[src/rtl/latch_bank_ctrl_pkg.sv]
// Shared definitions for the latch bank write controller: FSM state encoding,
// default phase lengths and the phase-counter sizing helper.
package latch_bank_ctrl_pkg;

   typedef enum logic [2:0] {
      ST_IDLE  = 3'd0,
      ST_SETUP = 3'd1,
      ST_OPEN  = 3'd2,
      ST_HOLD  = 3'd3,
      ST_ACK   = 3'd4
   } ctrl_state_e;

   localparam int DEF_OPEN_CYC  = 2;
   localparam int DEF_GUARD_CYC = 1;

   // The phase counter only ever counts up to (longest phase - 1).
   function automatic int phaseCntWidth(input int guardCyc, input int openCyc);
      int longest;
      longest = (guardCyc > openCyc) ? guardCyc : openCyc;
      return (longest > 1) ? $clog2(longest) : 1;
   endfunction

endpackage

[src/rtl/latch_bank_ctrl_rr_arb2.sv]
// Two-input round-robin arbiter; owns the last_grant register, which only
// moves when the controller is ready to accept a grant.
module rr_arb2
   import latch_bank_ctrl_pkg::*;
(
   input  logic clk,
   input  logic rst,
   input  logic req0_i,
   input  logic req1_i,
   input  logic grantEn_i,
   output logic gnt0_o,
   output logic gnt1_o
);

   logic lastGrant_q;

   // On a tie the requester that was not served last wins; reset favours 0.
   always_comb begin
      gnt0_o = req0_i & (~req1_i | lastGrant_q);
      gnt1_o = req1_i & (~req0_i | ~lastGrant_q);
   end

   always_ff @(posedge clk or posedge rst) begin
      if (rst) begin
         lastGrant_q <= 1'b1;
      end else if (grantEn_i && (gnt0_o || gnt1_o)) begin
         lastGrant_q <= gnt1_o;
      end
   end

endmodule

[src/rtl/latch_bank_ctrl.sv]
// Write controller for a D-latch storage bank: arbitrates two four-phase
// requesters and frames each one-hot enable pulse with setup/hold guard cycles.
module latch_bank_ctrl
   import latch_bank_ctrl_pkg::*;
#(
   parameter int WIDTH     = 8,
   parameter int DEPTH     = 4,
   parameter int ADDR_W    = 2,
   parameter int OPEN_CYC  = DEF_OPEN_CYC,
   parameter int GUARD_CYC = DEF_GUARD_CYC
) (
   input  logic              clk,
   input  logic              rst,
   input  logic              req0,
   input  logic              req1,
   input  logic [ADDR_W-1:0] addr0,
   input  logic [ADDR_W-1:0] addr1,
   input  logic [WIDTH-1:0]  data0,
   input  logic [WIDTH-1:0]  data1,
   output logic              ack0,
   output logic              ack1,
   output logic [WIDTH-1:0]  lat_D,
   output logic [DEPTH-1:0]  lat_En,
   output logic              busy,
   output logic              wr_err
);

   localparam int CNT_W = phaseCntWidth(GUARD_CYC, OPEN_CYC);
   localparam logic [CNT_W-1:0] GUARD_LAST = CNT_W'(GUARD_CYC - 1);
   localparam logic [CNT_W-1:0] OPEN_LAST  = CNT_W'(OPEN_CYC - 1);

   ctrl_state_e       state_q;
   logic [CNT_W-1:0]  phaseCnt_q;
   logic [ADDR_W-1:0] addr_q;
   logic              gntId_q;
   logic              err_q;
   logic              ack0_q;
   logic              ack1_q;
   logic              busy_q;
   logic              wrErr_q;
   logic [WIDTH-1:0]  latD_q;
   logic [DEPTH-1:0]  latEn_q;

   logic              gnt0;
   logic              gnt1;
   logic              grantEn;
   logic              grantedReq;
   logic [ADDR_W-1:0] addrSel_d;
   logic [WIDTH-1:0]  dataSel_d;
   logic [DEPTH-1:0]  latEn_d;
   logic              addrBad_d;

   assign grantEn    = (state_q == ST_IDLE);
   assign addrSel_d  = gnt1 ? addr1 : addr0;
   assign dataSel_d  = gnt1 ? data1 : data0;
   assign grantedReq = gntId_q ? req1 : req0;

   rr_arb2 uArb (
      .clk       (clk),
      .rst       (rst),
      .req0_i    (req0),
      .req1_i    (req1),
      .grantEn_i (grantEn),
      .gnt0_o    (gnt0),
      .gnt1_o    (gnt1)
   );

   // Addresses with no matching word decode to an all-zero enable.
   always_comb begin
      latEn_d = '0;
      for (int i = 0; i < DEPTH; i++) begin
         if (addr_q == ADDR_W'(i)) begin
            latEn_d[i] = 1'b1;
         end
      end
      addrBad_d = (latEn_d == '0);
   end

   always_ff @(posedge clk or posedge rst) begin
      if (rst) begin
         state_q    <= ST_IDLE;
         phaseCnt_q <= '0;
         addr_q     <= '0;
         gntId_q    <= 1'b0;
         err_q      <= 1'b0;
         ack0_q     <= 1'b0;
         ack1_q     <= 1'b0;
         busy_q     <= 1'b0;
         wrErr_q    <= 1'b0;
         latD_q     <= '0;
         latEn_q    <= '0;
      end else begin
         case (state_q)
            ST_IDLE: begin
               if (gnt0 || gnt1) begin
                  gntId_q    <= gnt1;
                  addr_q     <= addrSel_d;
                  latD_q     <= dataSel_d;
                  phaseCnt_q <= '0;
                  busy_q     <= 1'b1;
                  state_q    <= ST_SETUP;
               end
            end
            ST_SETUP: begin
               if (phaseCnt_q == GUARD_LAST) begin
                  phaseCnt_q <= '0;
                  latEn_q    <= latEn_d;
                  err_q      <= addrBad_d;
                  state_q    <= ST_OPEN;
               end else begin
                  phaseCnt_q <= phaseCnt_q + CNT_W'(1);
               end
            end
            ST_OPEN: begin
               if (phaseCnt_q == OPEN_LAST) begin
                  phaseCnt_q <= '0;
                  latEn_q    <= '0;
                  state_q    <= ST_HOLD;
               end else begin
                  phaseCnt_q <= phaseCnt_q + CNT_W'(1);
               end
            end
            ST_HOLD: begin
               if (phaseCnt_q == GUARD_LAST) begin
                  phaseCnt_q <= '0;
                  ack0_q     <= ~gntId_q;
                  ack1_q     <= gntId_q;
                  wrErr_q    <= err_q;
                  state_q    <= ST_ACK;
               end else begin
                  phaseCnt_q <= phaseCnt_q + CNT_W'(1);
               end
            end
            ST_ACK: begin
               if (!grantedReq) begin
                  ack0_q  <= 1'b0;
                  ack1_q  <= 1'b0;
                  wrErr_q <= 1'b0;
                  busy_q  <= 1'b0;
                  state_q <= ST_IDLE;
               end
            end
            default: begin
               phaseCnt_q <= '0;
               ack0_q     <= 1'b0;
               ack1_q     <= 1'b0;
               wrErr_q    <= 1'b0;
               latEn_q    <= '0;
               busy_q     <= 1'b0;
               state_q    <= ST_IDLE;
            end
         endcase
      end
   end

   assign ack0   = ack0_q;
   assign ack1   = ack1_q;
   assign lat_D  = latD_q;
   assign lat_En = latEn_q;
   assign busy   = busy_q;
   assign wr_err = wrErr_q;

endmodule

[config.mk]
export PLATFORM = asap7
export DESIGN_NAME = latch_bank_ctrl
export DESIGN_NICKNAME = d
export VERILOG_FILES = /design/src/rtl/latch_bank_ctrl_pkg.sv /design/src/rtl/latch_bank_ctrl_rr_arb2.sv /design/src/rtl/latch_bank_ctrl.sv
export SDC_FILE = /design/constraint.sdc
export NUM_CORES = 1
export LEC_CHECK = 0
export BUFFER_PORTS_ARGS = -buffer_cell BUFx2_ASAP7_75t_R
export CORE_MARGIN = 2
export CORE_UTILIZATION = 30
export CORNER = WC
export CTS_CLUSTER_DIAMETER = 40
export DETAILED_ROUTE_END_ITERATION = 12
export GPL_TIMING_DRIVEN = 0
export PLACE_DENSITY = 0.61
export SKIP_LAST_GASP = 1
export SLEW_MARGIN = 30
export SYNTH_ARGS = -nofsm -noshare
export SYNTH_HDL_FRONTEND = slang
export SYNTH_SLANG_ARGS = --single-unit
export TNS_END_PERCENT = 10
[constraint.sdc]
# times in ps, capacitances in fF
create_clock -name clk -period 510 [get_ports clk]
set_input_delay 102 -clock clk [delete_from_list [all_inputs] [get_ports clk]]
set_output_delay 102 -clock clk [all_outputs]
set_load 1 [all_outputs]
==> results.yml, run 1 <==
synth:
  synthAdderAreaFrac_pct: 0
  synth_top_area_share_pct: 44.8
  synth_comb_area_leader: "compound AO/OA/AOI/OAI gates"
  synthCells: 142
  ys_seq_elements: 23
  async_flop_share_pct: 100
  yosys_warnings: 1
  synth_area_leaders: "DFFASRHQNx1, AO21x1, OA211x2"
  synthSimpleGateAreaFrac_pct: 11.2
  yosysTopAreaCell: "DFFASRHQNx1"
  synthFlopType: "DFFASRHQNx1"
  synth_compound_area_share_pct: 32.1
  seq_area_frac_synth_pct: 44.8
  avgSynthCellArea_sq_um: 0.137
  synthXorXnorAreaFrac_pct: 0
  syn_area_sq_um: 19.5
  synthDistinctLibCells: 27
pwr:
  p_leak_nw: 246
  vdd_drop_max_mv: 1.75
  p_per_area_mw_per_mm2: 9710
  total_power_mw: 0.247
timing:
  fmax_ghz: 2.94
  period_share_pct: 66.7
  rsz0062_at_grt: "no"
  worst_pin_slew_ps: 97.0
  slew_viol_final: 0
  relSlewSlack_pct: 69.7
  setup_slack_ps: 170
  fin_crit_ps: 340
  hold_viol: 0
  setup_viol: 0
  skew_ps: 7.36
  timing.setup.tns_ps: 0
route:
  firstDrtPassIters: 2
  ant_nets: 0
  drt_wl_total_microns: 418
  via_per_inst: 5.58
  drc: 0
  wire_per_inst_microns: 1.58
  vias: 1479
  drtIter0Drc: 33
floorplanning:
  initial_core_util_pct: 31.1
  die_y_microns: 12.1
  ioPinCount: 40
  row_count: 29
  core_sq_um: 62.6
  die_x_microns: 12.1
  dieArea_sq_um: 145
cells_and_area:
  antenna-diode-count: 0
  area_growth_pct: 30.9
  drive_above_1_share_pct: 43.5
  layout_common_cells: "BUFx2, AO21x1, DFFASRHQNx1, TIEHIx1, INVx1"
  fin_area_sq_um: 25.5
  nFillCells: 356
  fin_nets: 232
  layout.area.seq_sq_um: 8.72
  multiInputGateArea_sq_um: 8.41
  layout_commonest_cell: "BUFx2"
critical_path:
  startpoint: "state_q[0]"
  endpoint_kind: "register"
  critical_path_peak_fanout: 7
  worstPathRequired_ps: 559
  regToRegStartpoint: "state_q[0]"
  cp.arrival_ps: 389
  start_kind: "register"
  worstSetupPathType: "register to register"
placement:
  dp_slack_ps: 177
  portBuffers: 38
  dpl_cell_area_sq_um: 25.0
  hpwl_microns: 341
  gp_congestion: 0.507
clock_tree:
  post_cts_resized: 0
  cts.clk_slew.worst_paths_ps: 65
  cts_buffer_depth: 2
  cts_buffers: 3
  clk_latency_ps: 74
  cts_setup_buffers: 0
  cts_tree: "done"
  numClockSinks: 23
  cts-hold-fix-buffers: 0
  root_buffer: "BUFx2"
  htree_levels: 1
grt:
  gr-usage-all-layers_pct: 3.51
  first_global_vias: 1398
  grt_pass1_wl_microns: 667
  grt_overflow: 0
  grt_max_degree: 15
flow_run:
  drv_cap: 0
worst_hold_path:
  hp-class: "input pin to asynchronous set/reset pin"
run_status:
  status: "completed"
## final cells by class
type                            instances  share of cell area, %
Timing Repair Buffer                   39                   11.4
Sequential cell                        23                   34.2
Clock buffer                            4                   1.66
Buffer                                 11                   4.81
Multi-Input combinational cell         83                   33.0
Tap cell                               58                   6.64
Tie cell                               24                   4.12
Inverter                               23                   4.06
## power by group
part           leakage [nW]  internal (mW)  total [mW]  switching (mW)
sequential             54.1         0.0700      0.0818          0.0117
combinational           185         0.0752       0.141          0.0656
clock                  7.07         0.0112      0.0245          0.0133
## sequential cells by signal, summed over array words and instances (netlist names)
register	count
busy	1
ack0	1
gntId_q	1
addr_q	2
lat_En	4
lat_D	8
uArb.lastGrant_q	1
state_q	3
phaseCnt_q	1
ack1	1
## layer usage
layer	track usage [%]	routed length, microns	up-vias
M2	7.49	162	789
M7	0	0	-
M1	-	-	584
M5	2.24	40	0
M4	1.57	34	30
M3	6.06	179	76
M6	0	0	0
## final timing paths
path	endpoint	slack [ps]	depth (start not counted)
min in group clk	lat_D[6]	80	3
max in group asynchronous	uArb.lastGrant_q	372	3
max reg2reg	lat_En[3]	170	4
min	lat_D[6]	35	2
max	lat_En[3]	170	4
min reg2reg	ack0	81	1
## through the flow
stage	hold WS, ps	instances	utilization [%]
CTS	35.6	265	40.7
finish	34.6	265	40.7
global placement	84.3	260	39.8
floorplan	80.9	164	-
detailed placement	84.9	261	40.0
global route	33.3	265	40.7
## cell families (layout without fill, tap and decap cells)
| kind of cell | after synthesis | in the layout |
|---|---|---|
| buf+inv | 34 | 77 |
| other cells | 2 | 24 |
| flops | 23 | 23 |
| simple gates | 23 | 23 |
| compound gates | 60 | 60 |
## Yosys cell counts, types with 2 or more instances
cell type	number
NAND2x1	4
BUFx6f	5
AND2x2	5
OA21x2	12
DFFASRHQNx1	23
AO21x2	4
AO21x1	25
NOR2x1	3
BUFx2	4
OAI22x1	2
OAI21x1	3
INVx1	22
AND4x1	2
OA211x2	11
AND3x1	5
## critical path, stage by stage (launching register included)
cell and delay, ps:
DFFASRHQNx1 138, AND2x2 64, AOI221x1 42, AND3x1 46, AO21x2 24
No activity file was read; power rests on OpenSTA's default activity.
==> run 2, diff against run 1 <==
- clock period: 510 -> 320 ps (I/O delays scaled with it)
==> run 2 against run 1 <==
First-iteration DRC count grew 12%. Sequential share of layout area fell by 1.0 points. Global-route usage hardly changed. Clock skew is 0.31 ps higher. Total power increased by 66%. Critical path type unchanged. Largest cell class unchanged. Largest power group unchanged.
==> results.yml, run 2 (same netlist as run 1, synthesis figures left out) <==
floorplanning:
  core_sq_um: 62.6
  initial_core_util_pct: 31.1
  die_y_microns: 12.1
  ioPinCount: 40
  row_count: 29
  dieArea_sq_um: 145
  die_x_microns: 12.1
pwr:
  p_leak_nw: 258
  p_per_area_mw_per_mm2: 15600
  vdd_drop_max_mv: 3.22
  total_power_mw: 0.411
grt:
  gr-usage-all-layers_pct: 3.54
  grt_overflow: 0
  grt_pass1_wl_microns: 673
  grt_max_degree: 15
  first_global_vias: 1434
critical_path:
  cp.arrival_ps: 365
  start_kind: "register"
  startpoint: "state_q[2]"
  critical_path_peak_fanout: 8
  endpoint_kind: "register"
  regToRegStartpoint: "state_q[2]"
  worstPathRequired_ps: 369
  worstSetupPathType: "register to register"
clock_tree:
  cts_tree: "done"
  root_buffer: "BUFx2"
  htree_levels: 1
  cts.clk_slew.worst_paths_ps: 65
  cts_buffer_depth: 2
  clk_latency_ps: 74
  numClockSinks: 23
  cts_buffers: 3
placement:
  placed_cells: 261
  hpwl_microns: 341
  portBuffers: 38
  dpl_cell_area_sq_um: 25.0
  dp_slack_ps: -12.8
  gp_congestion: 0.507
timing:
  relSlewSlack_pct: 69.9
  timing.setup.tns_ps: 0
  hold_viol: 0
  worst_pin_slew_ps: 96.2
  setup_slack_ps: 4.49
  rsz0062_at_grt: "yes"
  fin_crit_ps: 316
  skew_ps: 7.67
  holdWs_ps: 22.6
  fmax_ghz: 3.17
  setup_viol: 0
  slew_viol_final: 0
  period_share_pct: 98.6
route:
  wire_per_inst_microns: 1.57
  drc: 0
  firstDrtPassIters: 2
  vias: 1502
  via_per_inst: 5.48
  ant_nets: 0
  drtIter0Drc: 37
  drt_wl_total_microns: 429
cells_and_area:
  layout_common_cells: "BUFx2, AO21x1, DFFASRHQNx1, TIEHIx1, INVx1"
  antenna-diode-count: 0
  drive_above_1_share_pct: 46.3
  final_util_pct: 42.0
  area_growth_pct: 34.9
  layout_commonest_cell: "BUFx2"
  nFillCells: 365
  largest_register_ffs: 8
  fin_nets: 241
  final_cells: 274
  fin_area_sq_um: 26.3
worst_hold_path:
  hp-class: "input pin to asynchronous set/reset pin"
flow_run:
  drv_cap: 0
run_status:
  status: "completed"
run 2: what timing repair did:
| item | 4_1_cts | 5_1_grt |
|---|---|---|
| setup buffers | 5 | 3 |
| resized for setup | 0 | 2 |
| hold buffers | 1 | 0 |
| pin swaps | 0 | 2 |
| endpoints found under the hold margin | 13 | 0 |
| endpoints found under the setup margin | 14 | 13 |
run 2: worst paths after layout:
check / cells past startpoint / endpoint / slack (ps)
worst max-delay path: 5 / lat_En[3] / 4
worst min-delay path: 3 / lat_D[6] / 23
worst max register to register: 5 / lat_En[3] / 4
worst min register to register: 1 / ack0 / 81
max in group asynchronous: 4 / uArb.lastGrant_q / 194
min in group clk: 3 / lat_D[6] / 42
run 2: layout make-up:
type / instances / area [sq um] / area share (%)
sequential: 23 / 8.72 / 33.2
inverter: 23 / 1.04 / 3.94
multi-input combinational: 83 / 8.53 / 32.5
buffer: 11 / 1.22 / 4.66
clock buffer: 4 / 0.423 / 1.61
tap: 58 / 1.69 / 6.44
timing repair buffer: 48 / 3.59 / 13.7
tie: 24 / 1.05 / 4.00
run 2: worst max-delay path: stages (launching register included):
cell	delay [ps]
DFFASRHQNx1	109
BUFx6f	39
BUFx2	29
AND4x1	51
AND3x1	39
AO21x2	24
run 2: layer usage:
metal / routed length [microns] / track usage, %
M2: 162 / 7.49
M3: 189 / 6.24
M4: 36 / 1.57
M5: 40 / 2.19
M6: 0 / 0
M7: 0 / 0
run 2: power breakdown:
group          internal, mW  total, mW  switching, mW  leakage [nW]
registers             0.112      0.129         0.0168          54.1
logic                 0.131      0.243          0.111           197
clock network        0.0179     0.0391         0.0212          7.07
total                 0.261      0.411          0.149           258
==> run 3, diff against run 2 <==
- SYNTH_HIERARCHICAL: default -> 1
- SYNTH_MINIMUM_KEEP_SIZE: default -> 0
==> run 3 against run 2 <==
The run now ends with negative setup slack unresolved. Routed wire length decreased by 1.2%. Sequential cell count unchanged. Total power decreased by 7.1%. Final cell count increased by 4.4%. Sequential share of layout area decreased by 0.70 points. Critical path depth increased by 1. Clock skew decreased by 0.54 ps. Worst hold slack improved by 5.8 ps. Combinational power decreased by 11%.
==> results.yml, run 3 <==
floorplanning:
  ioPinCount: 40
  core_sq_um: 63.4
  die_x_microns: 12.2
  initial_core_util_pct: 31.7
  row_count: 29
  die_y_microns: 12.2
  dieArea_sq_um: 148
clock_tree:
  cts_tree: "done"
  clk_latency_ps: 72
  htree_levels: 1
  cts_buffers: 3
  cts_buffer_depth: 2
  cts.clk_slew.worst_paths_ps: 59
  root_buffer: "BUFx2"
  numClockSinks: 23
route:
  vias: 1540
  drt_wl_total_microns: 424
  drtIter0Drc: 16
  firstDrtPassIters: 2
  via_per_inst: 5.38
  wire_per_inst_microns: 1.48
  ant_nets: 0
  drc: 0
synth:
  synth_top_area_share_pct: 43.4
  yosysTopAreaCell: "DFFASRHQNx1"
  synthCells: 153
  seq_area_frac_synth_pct: 43.4
  synth_area_leaders: "DFFASRHQNx1, AOI21x1, INVx1"
  yosysMostFrequentCell: "INVx1"
  synth_common_cells: "INVx1, DFFASRHQNx1, NAND2x1"
  avgSynthCellArea_sq_um: 0.131
  yosys_warnings: 33
  syn_area_sq_um: 20.1
  synthDistinctLibCells: 27
  synthFlopType: "DFFASRHQNx1"
  async_flop_share_pct: 100
  ys_seq_elements: 23
pwr:
  seqPwrFrac_pct: 33.4
  comb_power_share_pct: 56.7
  p_sw_share_pct: 37.0
  p_leak_nw: 256
  p_int_mw: 0.240
  vdd_drop_max_mv: 3.11
  pwr-share-clk_pct: 10.0
  p_per_area_mw_per_mm2: 14200
  power_switching_mw: 0.141
flow_run:
  drv_cap: 0
timing:
  period_share_pct: 109
  fmax_ghz: 2.86
  setup_slack_ps: -29.6
  slew_viol_final: 0
  worst_pin_slew_ps: 150
  fin_crit_ps: 350
  setup_viol: 20
  timing.setup.tns_ps: -436
  skew_ps: 7.14
  rsz0062_at_grt: "yes"
  hold_viol: 0
  relSlewSlack_pct: 53.2
run_status:
  status: "complete, but fails checks"
  violations: "negative setup slack"
placement:
  placed_cells: 270
  gp_congestion: 0.519
  hpwl_microns: 338
  portBuffers: 38
  dpl_cell_area_sq_um: 25.5
cells_and_area:
  final_cells: 286
  fin_nets: 253
  layout_common_cells: "BUFx2, INVx1, DFFASRHQNx1, TIEHIx1, NAND2x1"
  antenna-diode-count: 0
  layout_commonest_cell: "BUFx2"
  largest_register_ffs: 8
  drive_above_1_share_pct: 41.7
  fin_area_sq_um: 26.8
  area_growth_pct: 33.4
  final_util_pct: 42.3
critical_path:
  rrSetupSlack_ps: -30
  startpoint: "uArb/lastGrant_q"
  critical_path_peak_fanout: 10
  crit_slowest_cell: "DFFASRHQNx1"
  worstSetupPathType: "register to register"
  start_kind: "register"
  r2r_cells: 6
  worstPathRequired_ps: 366
  regToRegStartpoint: "uArb/lastGrant_q"
  reg2reg_to: "lat_D[5]"
  crit_chain: "OA21x2 > OR2x2 > AND2x4 > BUFx12f > OA211x2 > AOI21x1"
  critical_path.max_stage_delay_ps: 104
  endpoint_kind: "register"
  cp.arrival_ps: 396
grt:
  gr-usage-all-layers_pct: 3.56
  grt_max_degree: 23
  grt_use_m2_pct: 6.82
  grt.m4_usage_pct: 1.67
  grt_overflow: 0
  grt_pass1_wl_microns: 701
  first_global_vias: 1507
  busiest_layer: "M3"
  use_m3_pct: 6.94
worst_hold_path:
  hp-class: "input pin to asynchronous set/reset pin"
-- run 3: cell types whose count changed in the layout (fill, tap and decap cells not counted), moves of 3 or more --
cell	before	now
OR5x1	0	3
AO21x2	4	0
AO21x1	25	6
OA21x2	12	6
BUFx2	53	56
BUFx3	2	6
INVx1	21	32
BUFx6f	6	2
NAND2x1	4	15
AOI21x1	0	13
-- run 3: timing repair --
action                                 4_1_cts  5_1_grt
setup endpoints to repair                   20       20
hold buffers                                 2        0
endpoints found under the hold margin        1        0
gates resized for setup                      0        3
pin swaps                                    2        1
setup buffers                               11        0
-- run 3: cells by family (layout without fill, tap and decap cells) --
group | count (synthesis) | after routing | share of synthesized area, %
AOI/OAI and AO/OA | 45 | 45 | 25.6
buffers and inverters | 46 | 100 | 13.8
DFF | 23 | 23 | 43.4
other | 3 | 24 | 0.653
and+or+nand+nor | 36 | 36 | 16.6
-- run 3: per-layer routing --
layer	part of all wire (%)	wire, microns
M2	36	152
M7	0	0
M5	7.5	32
M6	0	0
M4	9.4	40
M3	47	198
-- run 3: power by group through the flow --
stage	combinational (mW)	clock (mW)	sequential, mW
after floorplan	0.164	0	0.129
after global placement	0.203	0	0.132
after detailed placement	0.204	0	0.132
after CTS	0.217	0.0388	0.128
after global routing	0.230	0.0411	0.130
final	0.216	0.0380	0.127
-- run 3: worst max-delay path by stage --
| stage | to | slack (ps) | cells past startpoint |
|---|---|---|---|
| final | lat_D[5] | -30 | 6 |
| after global routing | lat_D[3] | -42 | 7 |
| after CTS | lat_D[3] | -35 | 6 |
| after detailed placement | lat_D[3] | -67 | 6 |
| after global placement | lat_D[5] | -64 | 6 |
| after floorplan | addr_q[0] | -53 | 6 |
-- run 3: final cells by class --
class                   instances  area, sq um
plain buffers                  11         1.17
clock buffers                   4        0.423
fillers                       376         36.6
inverters                      34         1.52
multi-input cells              81         8.49
flip-flops and latches         23         8.72
well taps                      58         1.69
tie cells                      24         1.05
repair buffers                 51         3.78
-- run 3: worst max-delay path, delay by kind of cell, from the launching register on --
family                 cells  cell delay (ps)
AO/OA/AOI/OAI              3              118
flip-flops                 1              104
AND/OR/NAND/NOR            2               74
buffers and inverters      1               27
-- run 3: per-stage QoR --
step / total power, mW / hold WS, ps / setup slack (ps)
6_report: 0.382 / 28.4 / -29.6
3_3_place_gp: 0.335 / 63.2 / -63.7
3_5_place_dp: 0.337 / 65.9 / -67.1
5_1_grt: 0.401 / 25.6 / -42.2
2_1_floorplan: 0.293 / 33.9 / -52.5
4_1_cts: 0.384 / 25.1 / -34.8
